### config.mk
export PLATFORM = asap7
export DESIGN_NAME = config_chain_loader
export DESIGN_NICKNAME = d
export VERILOG_FILES = /design/src/rtl/config_chain_loader_pkg.sv /design/src/rtl/ccff_shift_chain.sv /design/src/rtl/config_chain_loader.sv
export SDC_FILE = /design/constraint.sdc
export NUM_CORES = 1
export LEC_CHECK = 0
export ABC_AREA = 1
export ABC_CLOCK_PERIOD_IN_PS = 240
export BUFFER_PORTS_ARGS = -buffer_cell BUFx2_ASAP7_75t_R
export CORE_MARGIN = 1
export CORE_UTILIZATION = 50
export CORNER = TC
export DETAILED_ROUTE_END_ITERATION = 8
export PLACE_DENSITY_LB_ADDON = 0.2
export SLEW_MARGIN = 10
export SYNTH_ARGS = -nofsm -noshare
export SYNTH_HDL_FRONTEND = slang
export SYNTH_SLANG_ARGS = --single-unit
### constraint.sdc
# times in ps, capacitances in fF
create_clock -name prog_clk -period 240 [get_ports prog_clk]
set_clock_uncertainty 5 [all_clocks]
set_input_delay 36 -clock prog_clk [delete_from_list [all_inputs] [get_ports prog_clk]]
set_output_delay 36 -clock prog_clk [all_outputs]
set_load 3 [all_outputs]
### src/rtl/config_chain_loader_pkg.sv
// Shared types and defaults for the configuration chain loader.
package config_chain_loader_pkg;

   typedef enum logic [1:0] {
      S_IDLE  = 2'd0,
      S_LOAD  = 2'd1,
      S_SHIFT = 2'd2,
      S_DONE  = 2'd3
   } state_t;

   localparam int DEF_CHAIN_LEN = 32;
   localparam int DEF_WORD_W    = 8;

endpackage

### src/rtl/ccff_shift_chain.sv
// Serial-in configuration chain. Bit 0 takes the serial input, each flop
// passes its value one position up per enabled clock, the top flop is the tail.
module ccff_shift_chain
   import config_chain_loader_pkg::*;
#(
   parameter int CHAIN_LEN = DEF_CHAIN_LEN
) (
   input  logic                 prog_clk,
   input  logic                 pReset_n,
   input  logic                 shift_en,
   input  logic                 serial_in,
   output logic [CHAIN_LEN-1:0] par_next,
   output logic                 tail
);

   logic [CHAIN_LEN-1:0] chain_q, chain_d;

   // Chain value after one shift; exported so the commit can include the bit shifted on the same edge.
   always_comb begin
      par_next = {chain_q[CHAIN_LEN-2:0], serial_in};
      chain_d  = shift_en ? par_next : chain_q;
   end

   // Chain flops.
   always_ff @(posedge prog_clk or negedge pReset_n) begin
      if (!pReset_n) chain_q <= '0;
      else           chain_q <= chain_d;
   end

   assign tail = chain_q[CHAIN_LEN-1];

endmodule

### src/rtl/config_chain_loader.sv
// Word-to-serial configuration loader with atomic commit to a shadow register.
//
//  state | meaning
//  IDLE  | waiting for start, nothing loaded since reset
//  LOAD  | cfg_ready high, waiting for the next bitstream word
//  SHIFT | serializing the held word into the chain, one bit per clock
//  DONE  | chain committed to sram, waiting for the next start
module config_chain_loader
   import config_chain_loader_pkg::*;
#(
   parameter int CHAIN_LEN = DEF_CHAIN_LEN,
   parameter int WORD_W    = DEF_WORD_W
) (
   input  logic                 prog_clk,
   input  logic                 pReset_n,
   input  logic                 start,
   input  logic [WORD_W-1:0]    cfg_data,
   input  logic                 cfg_valid,
   output logic                 cfg_ready,
   output logic                 ccff_tail,
   output logic [CHAIN_LEN-1:0] sram,
   output logic                 config_busy,
   output logic                 config_done,
   output logic                 config_err
);

   localparam int CNT_W = $clog2(CHAIN_LEN + 1);
   localparam int WB_W  = $clog2(WORD_W + 1);
   localparam logic [CNT_W-1:0] LAST_BIT  = CNT_W'(CHAIN_LEN - 1);
   localparam logic [WB_W-1:0]  LAST_WBIT = WB_W'(WORD_W - 1);

   state_t               state_q, state_d;
   logic [CNT_W-1:0]     bit_cnt_q, bit_cnt_d;
   logic [WB_W-1:0]      word_bit_q, word_bit_d;
   logic [WORD_W-1:0]    word_q, word_d;
   logic [CHAIN_LEN-1:0] shadow_q, shadow_d;
   logic                 done_q, done_d;
   logic                 err_q, err_d;
   logic                 shift_en;
   logic [CHAIN_LEN-1:0] chain_next;

   ccff_shift_chain #(.CHAIN_LEN(CHAIN_LEN)) u_chain (
      .prog_clk  (prog_clk),
      .pReset_n  (pReset_n),
      .shift_en  (shift_en),
      .serial_in (word_q[0]),
      .par_next  (chain_next),
      .tail      (ccff_tail)
   );

   // Next-state, counters, word serializer and commit.
   always_comb begin
      state_d    = state_q;
      bit_cnt_d  = bit_cnt_q;
      word_bit_d = word_bit_q;
      word_d     = word_q;
      shadow_d   = shadow_q;
      done_d     = done_q;
      err_d      = err_q;
      shift_en   = 1'b0;
      case (state_q)
         S_IDLE, S_DONE: begin
            if (start) begin
               state_d   = S_LOAD;
               bit_cnt_d = '0;
               done_d    = 1'b0;
               err_d     = 1'b0;
            end else if (state_q == S_DONE) begin
               done_d = 1'b1;
            end
         end
         S_LOAD: begin
            if (start) err_d = 1'b1;
            if (cfg_valid) begin
               word_d     = cfg_data;
               word_bit_d = '0;
               state_d    = S_SHIFT;
            end
         end
         S_SHIFT: begin
            if (start) err_d = 1'b1;
            shift_en   = 1'b1;
            word_d     = word_q >> 1;
            bit_cnt_d  = bit_cnt_q + CNT_W'(1);
            word_bit_d = word_bit_q + WB_W'(1);
            // Last bit ends the load even mid-word; leftover word bits are dropped.
            if (bit_cnt_q == LAST_BIT) begin
               state_d  = S_DONE;
               shadow_d = chain_next;
            end else if (word_bit_q == LAST_WBIT) begin
               state_d = S_LOAD;
            end
         end
         default: state_d = S_IDLE;
      endcase
   end

   // State and datapath registers.
   always_ff @(posedge prog_clk or negedge pReset_n) begin
      if (!pReset_n) begin
         state_q    <= S_IDLE;
         bit_cnt_q  <= '0;
         word_bit_q <= '0;
         word_q     <= '0;
         shadow_q   <= '0;
         done_q     <= 1'b0;
         err_q      <= 1'b0;
      end else begin
         state_q    <= state_d;
         bit_cnt_q  <= bit_cnt_d;
         word_bit_q <= word_bit_d;
         word_q     <= word_d;
         shadow_q   <= shadow_d;
         done_q     <= done_d;
         err_q      <= err_d;
      end
   end

   assign cfg_ready   = (state_q == S_LOAD);
   assign config_busy = (state_q == S_LOAD) || (state_q == S_SHIFT);
   assign config_done = done_q;
   assign config_err  = err_q;
   assign sram        = shadow_q;

endmodule

==> impl_metrics.yaml <==
detailed_routing:
  drt_iter0_drc: 76
  route.m4.wl_um: 80
  via_per_inst: 5.78
  wl_m2_um: 358
  drt-wirelength-per-cell_um: 1.48
  topRoutingLayerUsed: "M5"
  drc: 0
  vias: 3748
  route.m3.wl_um: 493
  drt_first_pass_iters: 3
  postRouteAntennaNets: 0
  totalWireLength_um: 961
critical_path:
  max_stage_delay_ps: 69
  crit_path_start_kind: "flop"
  crit_path_max_fanout: 14
  critPathMostFrequentCell: "NAND2x2"
  crit_path_cell_trace: "BUFx3 > INVx3 > NOR2x2 > BUFx4f > NAND2x2 > BUFx10 > NAND2x2 > OAI21x1"
  critical_path_arrival_ps: 311
  crit_buf_inv: 4
  worstSetupPathType: "reg -> reg"
  worst_path_max_delay_cell: "DFFASRHQNx1"
  cp-end-kind: "flop"
  crit_family: "buffers and inverters"
  required_ps: 281
floorplanning:
  rows: 40
  initial_core_util: 0.509
  core_area_um2: 118
  die_w_um: 13.0
  die-height_um: 13.0
  ios: 49
  die-area_um2: 168
worst_hold_path:
  min_path_type: "in -> reg"
global_route:
  grt_use_total: 0.0743
  grt_pass1_wl_um: 1630
  grt_pass1_vias: 3598
  grt_max_degree: 33
  overflow: 0
final_layout:
  final_cell_mix: "86 x DFFASRHQNx1, 86 x TIEHIx1, 59 x INVx1, 59 x BUFx2, 48 x NOR2x1"
  final_cell_area_um2: 75.7
  layout-drive-gt1-share: 0.283
  multi_input_area_um2: 22.3
  area_growth_pct: 26.2
  seqCellArea_um2: 32.6
  fillers: 617
  nets: 576
  post-route-util: 0.643
  fin_cells: 649
  n_antenna_cell: 0
synthesis:
  synth.distinct_cells: 28
  syn_inst: 381
  ys_ff_latch: 86
  syn_area_um2: 60.0
  seq_area_frac_synth: 0.543
  ys_warn_count: 1
  avgSynthCellArea_um2: 0.157
timing:
  period_needed_ps: 270
  fin_ws_ps: -29.5
  setup_viol: 68
  maxSlewViolCount: 0
  fmax_ghz: 3.71
  finalCritPeriodShare: 1.12
  max_slew_margin: 0.692
  hold_violations: 0
  fin_setup_tns_ps: -1063
  worstMarginPinSlew_ps: 98.4
  rsz0062_at_grt: "true"
  fin_hold_ws_ps: 9.22
placed_design:
  hpwl_um: 669
  place_inst: 604
  dpl_cell_area_um2: 70.5
  gp_congestion: 0.510
  portBuffers: 48
run:
  cap_violations: 0
outcome:
  violations: "setup timing"
  outcome: "finished with violations"
clocking:
  cts_tree: "done"
  path_clk_slew_ps: 26
  cts_sinks: 86
  worstSkewPairLatency_ps: 64
  numCtsBuffers: 9
  htree_levels: 3
  cts_buffer_depth: 2
  root_buffer: "BUFx4"
power_and_ir_drop:
  ir_worst_vdd_mv: 6.26
  p_leak_nw: 59.0
  p_per_area_mw_per_mm2: 16400
-- cells in the mapped netlist --
cell,instances,area [um2]
AND2x2,2,0.175
AND2x4,1,0.146
AND3x1,3,0.262
AO21x1,42,3.67
AO22x1,3,0.394
AOI211x1,1,0.175
AOI21x1,8,0.933
BUFx12f,3,0.787
BUFx2,6,0.437
BUFx3,4,0.350
BUFx4f,5,0.583
BUFx6f,2,0.292
DFFASRHQNx1,86,32.6
INVx1,59,2.58
INVx2,2,0.117
INVx3,1,0.0729
MAJx2,1,0.131
NAND2x1,20,1.75
NAND2x2,19,2.77
NOR2x1,49,4.29
NOR2x2,3,0.437
OA21x2,2,0.204
OAI21x1,45,5.25
OAI22x1,2,0.292
OR3x1,7,0.612
TIEHIx1,1,0.0437
XNOR2x2,1,0.160
XOR2x2,3,0.481
-- through the flow --
step,setup WS [ps],power (W)
floorplan,-11.4,0.000824
global placement,-4.97,0.000909
detailed placement,-7.82,0.000915
CTS,-27.7,0.00122
global route,-35.8,0.00129
finish,-29.5,0.00125
-- power by group --
group | switching (W) | internal (W) | total (W)
registers | 0.0000567 | 0.000384 | 0.000440
clock network | 0.000147 | 0.000112 | 0.000259
logic | 0.000291 | 0.000255 | 0.000546
-- layer usage --
metal / global-route usage / vias to the layer above
M7: 0 / -
M1: - / 1463
M2: 0.162 / 2098
M6: 0 / 0
M3: 0.153 / 154
M5: 0.0264 / 0
M4: 0.0235 / 33
-- worst paths after layout --
kind | startpoint | slack (ps) | endpoint | cells after the start
hold reg to reg | u_chain.chain_q[8]$_DFFE_PN0P_ | 46 | sram[9]$_DFFE_PN0P_ | 1
min in group asynchronous | pReset_n | 11 | word_q[2]$_DFFE_PN0P_ | 4
setup / recovery | state_q[0]$_DFFE_PN0P_ | -30 | sram[18]$_DFFE_PN0P_ | 8
setup reg to reg | state_q[0]$_DFFE_PN0P_ | -30 | sram[18]$_DFFE_PN0P_ | 8
max in group asynchronous | pReset_n | 170 | config_err$_DFFE_PN0P_ | 4
hold / removal | cfg_valid | 9 | state_q[0]$_DFFE_PN0P_ | 5
-- tightest hold or removal path: stages --
cell and delay (ps):
BUFx2 17, NAND2x1 15, OAI21x1 10, OAI21x1 8, AOI21x1 9
-- sequential cells by signal, indices dropped and copies added, names as in the netlist --
register / count
sram: 32
bit_cnt_q: 6
word_q: 8
u_chain.chain_q: 32
config_err: 1
state_q: 2
config_done: 1
word_bit_q: 4
-- timing repair --
| item | 4_1_cts | 5_1_grt |
|---|---|---|
| hold endpoints to repair | 32 | 1 |
| gates resized for setup | 20 | 9 |
| hold buffers | 12 | 1 |
| cloned | 3 | 1 |
| pin swaps | 3 | 3 |
| endpoints found under the setup margin | 25 | 79 |
| setup buffers | 9 | 3 |
-- cell type report --
cell class	instances	area share
clock inverter	4	0.00462
tie	86	0.0497
tap	80	0.0308
sequential	86	0.430
multi-input combinational	212	0.294
clock buffer	12	0.0181
timing repair buffer	107	0.135
inverter	62	0.0372
-- cells by family (layout without fill, tap and decap cells) --
group,count (synthesis),after routing,share of synthesized area
simple gates,104,104,0.174
compound gates,103,103,0.182
flops,86,86,0.543
buf+inv,82,185,0.0870
xor+xnor,4,4,0.0107
fa+ha+maj,1,1,0.00219
other cells,1,86,0.000729
Power figures use the tool's default switching activity.
